<file path="src/rtl/cam_pixel_capture_crop.sv">
// -----------------------------------------------------------------------------
// cam_pixel_capture_crop
//
// Captures pixels from an OV7670-style parallel camera bus entirely in the
// clk_100 domain. The camera pclk/href/vsync are oversampled as data through
// two-flop samplers. Bytes are assembled into PIX_BYTES-wide pixels (first
// byte in the MSBs). A compile-time crop window with 2**DEC_LOG2 decimation
// selects the pixels that become linear-addressed RAM writes.
// Supports snapshot (arm, cont=0) and continuous (arm, cont=1) capture, abort,
// and short-frame error reporting.
//
// Ports:
//   clk_100      system clock, rising edge
//   rst_n        asynchronous active-low reset
//   cmos_pclk    camera pixel clock (sampled as data)
//   cmos_href    camera line valid
//   cmos_vsync   camera frame sync, high = blanking
//   cmos_db      camera data byte
//   arm          pulse, start capture (accepted only in IDLE)
//   cont         continuous mode, latched when arm is accepted
//   abort        pulse, return to IDLE immediately
//   wr_en        RAM write strobe
//   wr_addr      RAM write address (0 .. OUT_PIX-1)
//   wr_data      assembled pixel
//   busy         high outside IDLE
//   frame_done   one-cycle pulse, frame complete
//   frame_err    one-cycle pulse, frame cut short by vsync
//   frame_cnt    completed frame count, wraps
//
// Optional feature macro CAPTURE_STATS_EN: adds last_lines / last_pix outputs
// holding the final row count and write count of the last finished frame.
// -----------------------------------------------------------------------------
module cam_pixel_capture_crop #(
    parameter int DATA_W    = 8,
    parameter int PIX_BYTES = 2,
    parameter int H_ACTIVE  = 640,
    parameter int V_ACTIVE  = 480,
    parameter int CROP_X0   = 0,
    parameter int CROP_W    = 640,
    parameter int CROP_Y0   = 0,
    parameter int CROP_H    = 480,
    parameter int DEC_LOG2  = 0,
    parameter int ADDR_W    = 19
) (
    input  logic                          clk_100,
    input  logic                          rst_n,
    input  logic                          cmos_pclk,
    input  logic                          cmos_href,
    input  logic                          cmos_vsync,
    input  logic [DATA_W-1:0]             cmos_db,
    input  logic                          arm,
    input  logic                          cont,
    input  logic                          abort,
    output logic                          wr_en,
    output logic [ADDR_W-1:0]             wr_addr,
    output logic [DATA_W*PIX_BYTES-1:0]   wr_data,
    output logic                          busy,
    output logic                          frame_done,
    output logic                          frame_err,
    output logic [7:0]                    frame_cnt
`ifdef CAPTURE_STATS_EN
    ,
    output logic [9:0]                    last_lines,
    output logic [ADDR_W-1:0]             last_pix
`endif
);

    localparam int PIX_W    = DATA_W * PIX_BYTES;
    localparam int OUT_PIX  = (CROP_W >> DEC_LOG2) * (CROP_H >> DEC_LOG2);
    localparam int COL_W    = $clog2(H_ACTIVE + 1);
    localparam int ROW_W    = $clog2(V_ACTIVE + 1);
    localparam int PH_W     = (PIX_BYTES > 1) ? $clog2(PIX_BYTES) : 1;
    localparam int DEC_MASK = (1 << DEC_LOG2) - 1;
    localparam logic [ADDR_W-1:0] LAST_ADDR = ADDR_W'(OUT_PIX - 1);

    typedef enum logic [1:0] {IDLE, WAIT_VS, CAPTURE, DONE} state_t;

    state_t             state_q, state_d;
    logic               pclk_p1, pclk_p2, href_p1, href_p2, vsync_p1, vsync_p2;
    logic               pclk_rise, line_vld, href_fall, frame_start, vs_high;
    logic [COL_W-1:0]   col;
    logic [ROW_W-1:0]   row;
    logic [PH_W-1:0]    byte_ph;
    logic               cont_q;
    logic [PIX_W-1:0]   pix_sr, pix_next;
    logic               byte_take, pix_done, last_wr;
    logic               start_d, err_d, latch_cont, wr_en_d;

    function automatic int sat_inc(input int v, input int lim);
        return (v >= lim) ? v : v + 1;
    endfunction

    // Crop window plus decimation phase test for a completed pixel.
    function automatic logic in_window(input int c, input int r);
        return (c >= CROP_X0) && (c < CROP_X0 + CROP_W) &&
               (r >= CROP_Y0) && (r < CROP_Y0 + CROP_H) &&
               (((c - CROP_X0) & DEC_MASK) == 0) &&
               (((r - CROP_Y0) & DEC_MASK) == 0);
    endfunction

    // ---- sampler stage: p1 / p2 copies of the camera control lines ----
    always_ff @(posedge clk_100 or negedge rst_n) begin
        if (!rst_n) begin
            pclk_p1  <= 1'b0;
            pclk_p2  <= 1'b0;
            href_p1  <= 1'b0;
            href_p2  <= 1'b0;
            vsync_p1 <= 1'b0;
            vsync_p2 <= 1'b0;
        end else begin
            pclk_p1  <= cmos_pclk;
            pclk_p2  <= pclk_p1;
            href_p1  <= cmos_href;
            href_p2  <= href_p1;
            vsync_p1 <= cmos_vsync;
            vsync_p2 <= vsync_p1;
        end
    end

    assign pclk_rise   = pclk_p1 & ~pclk_p2;
    assign line_vld    = href_p1 & href_p2;
    assign href_fall   = href_p2 & ~href_p1;
    assign frame_start = ~vsync_p1 & vsync_p2;
    assign vs_high     = vsync_p1 & vsync_p2;

    // cmos_db is taken raw: it is stable around the sampled pclk rise.
    assign byte_take = (state_q == CAPTURE) && pclk_rise && line_vld;
    assign pix_done  = byte_take && (int'(byte_ph) == PIX_BYTES - 1);
    assign pix_next  = (pix_sr << DATA_W) | PIX_W'(cmos_db);
    assign last_wr   = wr_en && (wr_addr == LAST_ADDR);

    always_comb begin
        state_d    = state_q;
        start_d    = 1'b0;
        err_d      = 1'b0;
        latch_cont = 1'b0;
        if (abort) begin
            state_d = IDLE;
        end else begin
            case (state_q)
                IDLE: begin
                    if (arm) begin
                        state_d    = WAIT_VS;
                        latch_cont = 1'b1;
                    end
                end
                WAIT_VS: begin
                    if (frame_start) begin
                        state_d = CAPTURE;
                        start_d = 1'b1;
                    end
                end
                CAPTURE: begin
                    if (last_wr) begin
                        state_d = DONE;
                    end else if (vs_high) begin
                        err_d   = 1'b1;
                        state_d = cont_q ? WAIT_VS : IDLE;
                    end
                end
                DONE:    state_d = cont_q ? WAIT_VS : IDLE;
                default: state_d = IDLE;
            endcase
        end
        // Writes only while staying in CAPTURE: this drops a pixel that
        // completes alongside abort, vsync or the final write.
        wr_en_d = pix_done && (state_d == CAPTURE) && in_window(int'(col), int'(row));
    end

    // ---- capture stage: counters, address, write register ----
    always_ff @(posedge clk_100 or negedge rst_n) begin
        if (!rst_n) begin
            state_q   <= IDLE;
            cont_q    <= 1'b0;
            col       <= '0;
            row       <= '0;
            byte_ph   <= '0;
            wr_en     <= 1'b0;
            wr_addr   <= '0;
            wr_data   <= '0;
            frame_err <= 1'b0;
            frame_cnt <= '0;
        end else begin
            state_q   <= state_d;
            wr_en     <= wr_en_d;
            frame_err <= err_d;
            if (latch_cont) cont_q <= cont;
            if (wr_en_d) wr_data <= pix_next;
            if (state_q == DONE) frame_cnt <= frame_cnt + 8'd1;

            if (start_d) begin
                col     <= '0;
                row     <= '0;
                byte_ph <= '0;
                wr_addr <= '0;
            end else begin
                if (wr_en && !last_wr) wr_addr <= wr_addr + 1'b1;
                if (state_q == CAPTURE) begin
                    if (href_fall && (col != '0)) begin
                        col     <= '0;
                        row     <= ROW_W'(sat_inc(int'(row), V_ACTIVE));
                        byte_ph <= '0;
                    end else if (pix_done) begin
                        col     <= COL_W'(sat_inc(int'(col), H_ACTIVE));
                        byte_ph <= '0;
                    end else if (byte_take) begin
                        byte_ph <= byte_ph + 1'b1;
                    end
                end
            end
        end
    end

    // Byte assembly register; pure data, no reset needed.
    always_ff @(posedge clk_100) begin
        if (byte_take) pix_sr <= pix_next;
    end

    assign busy       = (state_q != IDLE);
    assign frame_done = (state_q == DONE);

`ifdef CAPTURE_STATS_EN
    // On DONE the frame ends inside line `row`, so it counts as one more line.
    always_ff @(posedge clk_100 or negedge rst_n) begin
        if (!rst_n) begin
            last_lines <= '0;
            last_pix   <= '0;
        end else if (state_q == DONE) begin
            last_lines <= 10'(int'(row) + 1);
            last_pix   <= ADDR_W'(OUT_PIX);
        end else if (err_d) begin
            last_lines <= 10'(row);
            last_pix   <= wr_addr + ADDR_W'(wr_en);
        end
    end
`endif

endmodule

</file>
<file path="config.mk">
export PLATFORM = asap7
export DESIGN_NAME = cam_pixel_capture_crop
export DESIGN_NICKNAME = d
export VERILOG_FILES = /design/src/rtl/cam_pixel_capture_crop.sv
export SDC_FILE = /design/constraint.sdc
export NUM_CORES = 1
export LEC_CHECK = 0
export BUFFER_PORTS_ARGS = -buffer_cell BUFx2_ASAP7_75t_R
export CAP_MARGIN = 20
export CORE_MARGIN = 1.5
export CORE_UTILIZATION = 32
export CORNER = WC
export CTS_CLUSTER_SIZE = 10
export DETAILED_ROUTE_END_ITERATION = 8
export PLACE_DENSITY_LB_ADDON = 0.1
export SYNTH_ARGS = -nofsm -noshare
export SYNTH_HDL_FRONTEND = slang
export SYNTH_SLANG_ARGS = --single-unit
</file>
<file path="constraint.sdc">
# times in ps, capacitances in fF
create_clock -name clk_100 -period 720 [get_ports clk_100]
set_input_delay 144 -clock clk_100 [delete_from_list [all_inputs] [get_ports clk_100]]
set_output_delay 144 -clock clk_100 [all_outputs]
set_load 2 [all_outputs]
</file>
==> run_results.csv, run 1 <==
group,metric,value,unit
timing,min_period_over_period,82.7,%
timing,tightest_slew,200,ps
layout,final_nets,533,
power,peakVddDrop,819,µV
clock_network,clk_pin_slew_worst_paths,40,ps
floorplan,die_h,16.5,µm
layout,n_antenna_cell,0,
worst_setup_path,cp-end-kind,"flip-flop",
logic_synthesis,synthDistinctLibCells,33,
floorplan,die-area,273,µm²
logic_synthesis,synth_top_area_share,47.8,%
layout,area_growth_syn_to_layout,19.3,%
worst_setup_path,crit_chain,"INVx2 -> OR5x1 -> OR3x1 -> OR2x2 -> NOR2x2 -> OA21x2",
logic_synthesis,syn_inst,387,
floorplan,die_width,16.5,µm
global_route,grt_pass1_vias,3607,
logic_synthesis,synth_area,58.6,µm²
drt,dr.first_iter.drc_count,95,
floorplan,start_util,32.8,%
clock_network,cts_resized,0,
placed_design,place.port_buffers,62,
timing,rsz0062_at_grt,"false",
placed_design,gp_congestion,0.542,
layout,drive_gt1_share,30.7,%
timing,finalSetupViolCount,0,
drt,wl,1140,µm
logic_synthesis,synthArstFlopShare,90.2,%
min_path,hold_class,"in -> reg",
timing,max_slew_margin,37.4,%
timing,drv_slew,0,
global_route,grt.overflow.total,0,
drt,vias,3810,
worst_setup_path,slowest_stage,"DFFASRHQNx1",
floorplan,ios,63,
layout,fillers,930,
worst_setup_path,critPathKind,"reg -> reg",
logic_synthesis,yosysSeqAreaShare,51.8,%
clock_network,cts.sinks,82,
drt,wl_per_cell,1.83,µm
logic_synthesis,synth_seq_cells,82,
logic_synthesis,synth_area_leaders,"DFFASRHQNx1, OR3x1, OA21x2",
timing,hold_viol,0,
power,total_leakage_power,0.753,µW
placed_design,hpwl,823,µm
worst_setup_path,arrival,664,ps
placed_design,postPlaceCellArea,67.5,µm²
drt,dr.pass1.iters,3,
power,total_power,195,µW
logic_synthesis,syn_area_per_cell,0.151,µm²
global_route,grt_pass1_wl,1850,µm
logic_synthesis,synthFlopType,"DFFASRHQNx1",
clock_network,cts.path.max_buffers,2,
worst_setup_path,cp_max_fo,17,
global_route,grt_max_degree,42,
logic_synthesis,ys_warn_count,1,
clock_network,htree_levels,3,
logic_synthesis,synth.largest_area_cell,"DFFASRHQNx1",
layout,final_cells,620,
clock_network,cts_made_buffers,9,
timing,setup_tns,0,ps
placed_design,placed_cells,604,
worst_setup_path,critPathLaunchType,"flip-flop",
floorplan,rows,49,
floorplan,core_area,179,µm²
timing,fmax,1.68,GHz
timing,min_period,595,ps
global_route,track_usage,5.16,%
worst_setup_path,max_stage_delay,134,ps
layout,fin_util,39.2,%
flow_run,max_cap_violations,0,
status,status,"finished clean",
power,power_density,2790,nW/µm²
timing,skew,6.75,ps
layout,post-route-cell-area,69.9,µm²
worst_setup_path,cp.required,789,ps
drt,drc,0,
clock_network,cts_setup_buffers,0,
clock_network,cts_tree,"done",
clock_network,root_buffer,"BUFx4",
drt,via_per_inst,6.15,
clock_network,cts.hold.buffers_added,0,
drt,postRouteAntennaNets,0,
clock_network,insertion_delay,95,ps
## synthesized netlist by cell type (2+ instances only)
library cell	instances
NOR2x1	10
BUFx2	12
AND2x2	16
OR2x2	11
BUFx6f	5
DFFHQNx1	8
XNOR2x2	14
AOI211x1	2
OR3x1	32
INVx1	58
DFFASRHQNx1	74
AOI21x1	10
AND3x1	23
AND4x1	5
NAND2x1	19
OAI21x1	14
XOR2x2	5
OR5x1	8
AO21x1	9
NOR3x1	2
OA211x2	3
OR4x1	11
OA21x2	26
## cells by family (layout without fill, tap and decap cells)
group / after synthesis / in the layout / share of synthesized area [%]
DFF: 82 / 82 / 51.8
AOI/OAI and AO/OA: 67 / 67 / 12.9
other: 1 / 74 / 0.0746
and+or+nand+nor: 139 / 139 / 21.9
buffers and inverters: 78 / 140 / 7.81
xor gates and xnor gates: 20 / 20 / 5.50
## per-layer routing
layer,global-route usage (%),routed length [µm],part of all wire [%]
M3,9.59,528,46
M4,1.49,59,5.2
M5,2.22,47,4.1
M7,0,0,0
M2,12.0,501,44
M6,0,0,0
## worst paths after layout
| kind | endpoint | slack (ps) | depth (start not counted) | startpoint |
|---|---|---|---|---|
| min in group asynchronous | frame_cnt[7]$_DFFE_PN0P_ | 69 | 1 | rst_n |
| setup reg to reg | wr_data[6]$_DFFE_PN0P_ | 125 | 6 | state_q[0]$_DFF_PN0_ |
| hold reg to reg | wr_data[12]$_DFFE_PN0P_ | 73 | 1 | pix_sr[4]$_DFFE_PP_ |
| setup / recovery | wr_data[6]$_DFFE_PN0P_ | 125 | 6 | state_q[0]$_DFF_PN0_ |
| hold / removal | pclk_p1$_DFF_PN0_ | 43 | 1 | cmos_pclk |
| max in group asynchronous | state_q[1]$_DFF_PN0_ | 481 | 2 | rst_n |
## placed cells by master (no fill, tap or decap), types with 2 or more instances in the layout
cell,n
DFFASRHQNx1,74
TIEHIx1,74
BUFx2,63
INVx1,58
OR3x1,32
OA21x2,26
AND3x1,23
NAND2x1,19
AND2x2,16
XNOR2x2,14
OAI21x1,14
OR2x2,11
OR4x1,11
NOR2x1,10
AOI21x1,10
AO21x1,9
BUFx4,9
OR5x1,8
DFFHQNx1,8
AND4x1,5
XOR2x2,5
OA211x2,3
NOR3x1,2
AOI211x1,2
INVx3,2
BUFx24,2
## final cells by class
type | count | area (µm²) | area share, %
Tie cell | 74 | 3.24 | 4.63
Inverter | 59 | 2.60 | 3.71
Tap cell | 98 | 2.86 | 4.09
Timing Repair Buffer | 65 | 4.80 | 6.86
Multi-Input combinational cell | 226 | 23.6 | 33.8
Clock inverter | 3 | 0.262 | 0.375
Clock buffer | 13 | 2.17 | 3.11
Sequential cell | 82 | 30.4 | 43.5
## power breakdown
part | leakage (µW) | switching, µW | internal [µW]
clock network | 0.0464 | 38.3 | 49.3
logic | 0.530 | 12.0 | 9.39
registers | 0.177 | 5.47 | 79.9
total | 0.753 | 55.7 | 139
## metrics by stage
step	worst slack, ps	hold slack, ps
3_5_place_dp	132	78.7
3_3_place_gp	139	78.5
6_report	125	43.1
4_1_cts	127	38.7
5_1_grt	102	34.3
2_1_floorplan	197	71.7
## worst max-delay path: cells and delay by family (launching register included)
kind	cells	cell delay, ps
AO/OA/AOI/OAI	1	55
buffers and inverters	1	40
flip-flops	1	134
AND/OR/NAND/NOR	4	331
## registers in the layout (all words and copies together), names as in the netlist
name,count
col,10
wr_addr,19
pclk_p1,1
href_p1,1
state_q,2
wr_en,1
frame_cnt,8
cont_q,1
frame_err,1
vsync_p2,1
row,9
wr_data,16
pclk_p2,1
href_p2,1
pix_sr,8
byte_ph,1
vsync_p1,1
No activity file was read; power rests on OpenSTA's default activity.
==> run 2, diff against run 1 <==
==> constraint.sdc (replaced) <==
# times in ps, capacitances in fF
create_clock -name clk_100 -period 500 [get_ports clk_100]
set_input_delay 100 -clock clk_100 [delete_from_list [all_inputs] [get_ports clk_100]]
set_output_delay 100 -clock clk_100 [all_outputs]
set_load 2 [all_outputs]
==> run_results.csv, run 2 (synthesized netlist as in run 1, its figures left out) <==
group,metric,value,unit
power,peakVddDrop,1370,µV
clock_network,cts_tree,"done",
timing,fmax,2.06,GHz
placed_design,placed_cells,642,
status,status,"finished clean",
layout,final_cells,661,
global_route,track_usage,5.36,%
flow_run,max_cap_violations,0,
drt,dr.first_iter.drc_count,121,
global_route,grt.overflow.total,0,
clock_network,insertion_delay,95,ps
drt,dr.pass1.iters,3,
timing,max_slew_margin,40.6,%
worst_setup_path,arrival,550,ps
clock_network,cts_resized,0,
drt,postRouteAntennaNets,0,
floorplan,die-area,273,µm²
global_route,grt_pass1_vias,3873,
layout,n_antenna_cell,0,
power,total_leakage_power,0.817,µW
clock_network,cts_made_buffers,9,
clock_network,cts_setup_buffers,0,
drt,wl_per_cell,1.79,µm
timing,min_period_over_period,97.1,%
worst_setup_path,cp_max_fo,5,
timing,min_period,485,ps
timing,hold_viol,0,
floorplan,rows,49,
min_path,hold_class,"in -> async",
floorplan,die_width,16.5,µm
timing,tightest_slew,190,ps
layout,post-route-cell-area,73.0,µm²
layout,area_growth_syn_to_layout,24.5,%
power,power_density,3820,nW/µm²
layout,regMostFlops,"wr_addr",
placed_design,hpwl,882,µm
worst_setup_path,critPathLaunchType,"flip-flop",
worst_setup_path,cp-end-kind,"flip-flop",
global_route,grt_max_degree,39,
clock_network,htree_levels,3,
layout,fin_util,40.9,%
layout,biggestRegsByFlops,"wr_addr (19), wr_data (16), col (10)",
floorplan,die_h,16.5,µm
layout,drive_gt1_share,35.7,%
layout,final_nets,574,
placed_design,gp_congestion,0.525,
clock_network,clk_pin_slew_worst_paths,42,ps
placed_design,postPlaceCellArea,70.4,µm²
clock_network,cts.path.max_buffers,2,
timing,skew,8.11,ps
timing,finalSetupViolCount,0,
worst_setup_path,critPathKind,"reg -> reg",
layout,final_cell_mix,"BUFx2, DFFASRHQNx1, TIEHIx1, INVx1, OR3x1",
timing,setup_slack,14.7,ps
placed_design,dp_worst_setup_slack,23.0,ps
global_route,grt_pass1_wl,1920,µm
timing,rsz0062_at_grt,"false",
layout,largest_reg_flops,19,
clock_network,root_buffer,"BUFx4",
floorplan,core_area,179,µm²
floorplan,ios,63,
drt,via_per_inst,6.10,
placed_design,place.port_buffers,62,
drt,vias,4032,
timing,drv_slew,0,
layout,final_common_cell,"BUFx2",
drt,drc,0,
drt,wl,1180,µm
floorplan,start_util,32.8,%
worst_setup_path,cp.required,565,ps
clock_network,cts.sinks,82,
## run 2: cell types whose count changed in the layout (fill, tap and decap cells not counted)
cell    previous run  this run
BUFx5              1         0
BUFx6f             0         2
INVx6              1         0
INVx5              0         2
INVx3              2         1
BUFx2             63       101
BUFx8              1         0
BUFx3              1         4
## run 2: what timing repair did
item,CTS,global route
hold buffers,2,1
hold endpoints to repair,2,1
endpoints found under the setup margin,0,0
## run 2: per-layer routing
metal	GRT usage [%]	wire, µm	vias to the layer above
M4	1.28	62	46
M6	0	0	0
M3	10.1	553	147
M2	12.7	519	2296
M1	-	-	1543
M7	0	0	-
M5	2.12	45	0
## run 2: path summary, 6_finish.rpt
path	cells after the start	from	endpoint	slack (ps)
setup / recovery	7	href_p1$_DFF_PN0_	col[5]$_DFFE_PN0P_	15
hold / removal	1	rst_n	state_q[0]$_DFF_PN0_	27
setup reg to reg	7	href_p1$_DFF_PN0_	col[5]$_DFFE_PN0P_	15
hold reg to reg	1	pclk_p1$_DFF_PN0_	pclk_p2$_DFF_PN0_	75
max in group asynchronous	2	rst_n	wr_addr[17]$_DFFE_PN0P_	344
min in group clk_100	2	cmos_pclk	pclk_p1$_DFF_PN0_	28
## run 2: final cells by class
type	count	area, µm²
Clock buffer	13	2.07
Sequential cell	82	30.4
Fill cell	959	106
Tap cell	98	2.86
Inverter	59	2.60
Clock inverter	3	0.277
Multi-Input combinational cell	226	23.6
Tie cell	74	3.24
Timing Repair Buffer	106	7.93
## run 2: critical path: stages, from the launching register on
cell and delay (ps):
DFFASRHQNx1 98, OR2x2 41, OR5x1 73, OR3x1 65
BUFx3 46, OR3x1 53, XOR2x2 52, AND2x2 28
## run 2: where the power goes
part / switching (µW) / internal [µW]
sequential: 6.46 / 115
combinational: 19.1 / 15.3
clock: 54.6 / 67.5
## run 2: through the flow
step / setup TNS (ps) / hold slack, ps / power, µW
after floorplan: -94.6 / 71.7 / 148
after global placement: 0 / 78.1 / 160
after detailed placement: 0 / 79.2 / 160
after CTS: 0 / 0.618 / 282
final: 0 / 27.5 / 279
after global routing: 0 / 21.4 / 290
==> run 3, diff against run 2 <==
--- a/config.mk
+++ b/config.mk
@@ -13,6 +13,7 @@
 export CTS_CLUSTER_SIZE = 10
 export DETAILED_ROUTE_END_ITERATION = 8
 export PLACE_DENSITY_LB_ADDON = 0.1
+export REMOVE_ABC_BUFFERS = 1
 export SYNTH_ARGS = -nofsm -noshare
 export SYNTH_HDL_FRONTEND = slang
 export SYNTH_SLANG_ARGS = --single-unit
==> run_results.csv, run 3 (synthesized netlist as in run 1, its figures left out) <==
group,metric,value,unit
status,status,"finished clean",
drt,wl,1150,µm
layout,n_antenna_cell,0,
floorplan,rows,49,
timing,setup_slack,13.1,ps
timing,max_slew_margin,39.8,%
timing,rsz0062_at_grt,"false",
global_route,gr-usage-m3,9.87,%
drt,wl_per_cell,1.74,µm
placed_design,place.port_buffers,62,
global_route,track_usage,5.16,%
placed_design,postPlaceCellArea,70.6,µm²
global_route,grt_max_degree,40,
layout,fillers,951,
global_route,grt.overflow.total,0,
drt,postRouteAntennaNets,0,
clock_network,clk_pin_slew_worst_paths,39,ps
floorplan,die_h,16.5,µm
worst_setup_path,critPathLaunchType,"flip-flop",
drt,drc,0,
layout,drive_gt1_share,36.0,%
flow_run,max_cap_violations,0,
power,power_density,3440,nW/µm²
placed_design,gp_congestion,0.542,
floorplan,core_area,179,µm²
clock_network,cts.sinks,82,
placed_design,dp_worst_setup_slack,4.95,ps
power,total_leakage_power,0.813,µW
layout,regMostFlops,"wr_addr",
worst_setup_path,arrival,552,ps
drt,wl_m3,551,µm
drt,dr.first_iter.drc_count,83,
min_path,hold_class,"in -> reg",
clock_network,insertion_delay,94,ps
drt,drt-m2-wl,488,µm
global_route,grt_pass1_vias,3738,
worst_setup_path,cp.required,565,ps
drt,wl_m4,73,µm
timing,tightest_slew,193,ps
clock_network,htree_levels,3,
floorplan,start_util,32.8,%
global_route,m4_usage,1.79,%
layout,final_nets,577,
global_route,use_m2,11.7,%
layout,final_cell_mix,"BUFx2, DFFASRHQNx1, TIEHIx1, INVx1, OR3x1",
floorplan,ios,63,
clock_network,cts_made_buffers,9,
clock_network,root_buffer,"BUFx4",
drt,via_per_inst,6.05,
layout,largest_reg_flops,19,
layout,area_growth_syn_to_layout,24.2,%
timing,hold_viol,0,
global_route,top_usage_layer,"M2",
min_path,hp-start,"cmos_vsync",
timing,finalSetupViolCount,0,
timing,min_period,487,ps
floorplan,die_width,16.5,µm
timing,drv_slew,0,
timing,min_period_over_period,97.4,%
worst_setup_path,crit_start,"wr_addr[0]$_DFFE_PN0P_",
layout,biggestRegsByFlops,"wr_addr (19), wr_data (16), col (10)",
global_route,grt_pass1_wl,1850,µm
worst_setup_path,cp_max_fo,5,
drt,dr.pass1.iters,4,
timing,skew,7.24,ps
worst_setup_path,r2r-start,"wr_addr[0]$_DFFE_PN0P_",
layout,final_common_cell,"BUFx2",
worst_setup_path,critPathKind,"reg -> reg",
power,peakVddDrop,1160,µV
floorplan,die-area,273,µm²
worst_setup_path,cp-end-kind,"flip-flop",
drt,vias,4018,
placed_design,hpwl,864,µm
timing,fmax,2.05,GHz
layout,post-route-cell-area,72.8,µm²
clock_network,cts.path.max_buffers,2,
timing,setup_tns,0,ps
clock_network,cts_tree,"done",
[run 3: metal layers]
layer,vias to the layer above,part of all wire [%]
M1,1550,-
M2,2282,42
M3,140,48
M4,46,6.3
M5,0,3.4
M6,0,0
M7,-,0
[run 3: area by class of cell]
cell class,count,area (µm²),share of cell area (%)
multi-input combinational,227,23.9,32.8
tap,98,2.86,3.93
sequential,82,30.4,41.7
inverter,59,2.60,3.56
tie,74,3.24,4.45
clock buffer,13,1.39,1.90
timing repair buffer,108,8.22,11.3
clock inverter,3,0.262,0.361
[run 3: worst paths after layout]
path / slack [ps] / depth (start not counted) / end
max: 13 / 6 / wr_addr[18]$_DFFE_PN0P_
min: 29 / 2 / vsync_p1$_DFF_PN0_
max reg2reg: 13 / 6 / wr_addr[18]$_DFFE_PN0P_
min reg2reg: 73 / 1 / wr_data[14]$_DFFE_PN0P_
max in group asynchronous: 310 / 2 / row[1]$_DFFE_PN0P_
min in group asynchronous: 31 / 1 / frame_cnt[3]$_DFFE_PN0P_
[run 3: worst max-delay path, stage by stage, from the launching register on]
cell and delay, ps:
DFFASRHQNx1 106, OR4x1 77, OR3x1 57, OR4x1 74, OR5x1 90, XNOR2x1 22, AND2x2 31
[run 3: per-stage QoR]
stage	total power (µW)	instances	utilization [%]	hold slack, ps
floorplan	147	441	-	71.7
global placement	160	643	39.5	78.5
detailed placement	160	643	39.5	78.6
CTS	253	662	40.5	24.0
global route	260	664	40.8	21.1
finish	250	664	40.8	29.2
[run 3: repair_timing]
action | 4_1_cts | 5_1_grt
setup buffers | 0 | 1
resized for setup | 0 | 2
hold buffers | 3 | 0
endpoints found under the setup margin | 0 | 9
hold endpoints to repair | 3 | 0
[run 3: power breakdown]
group | internal, µW | switching (µW)
registers | 115 | 6.44
clock network | 40.3 | 53.3
logic | 15.2 | 19.1
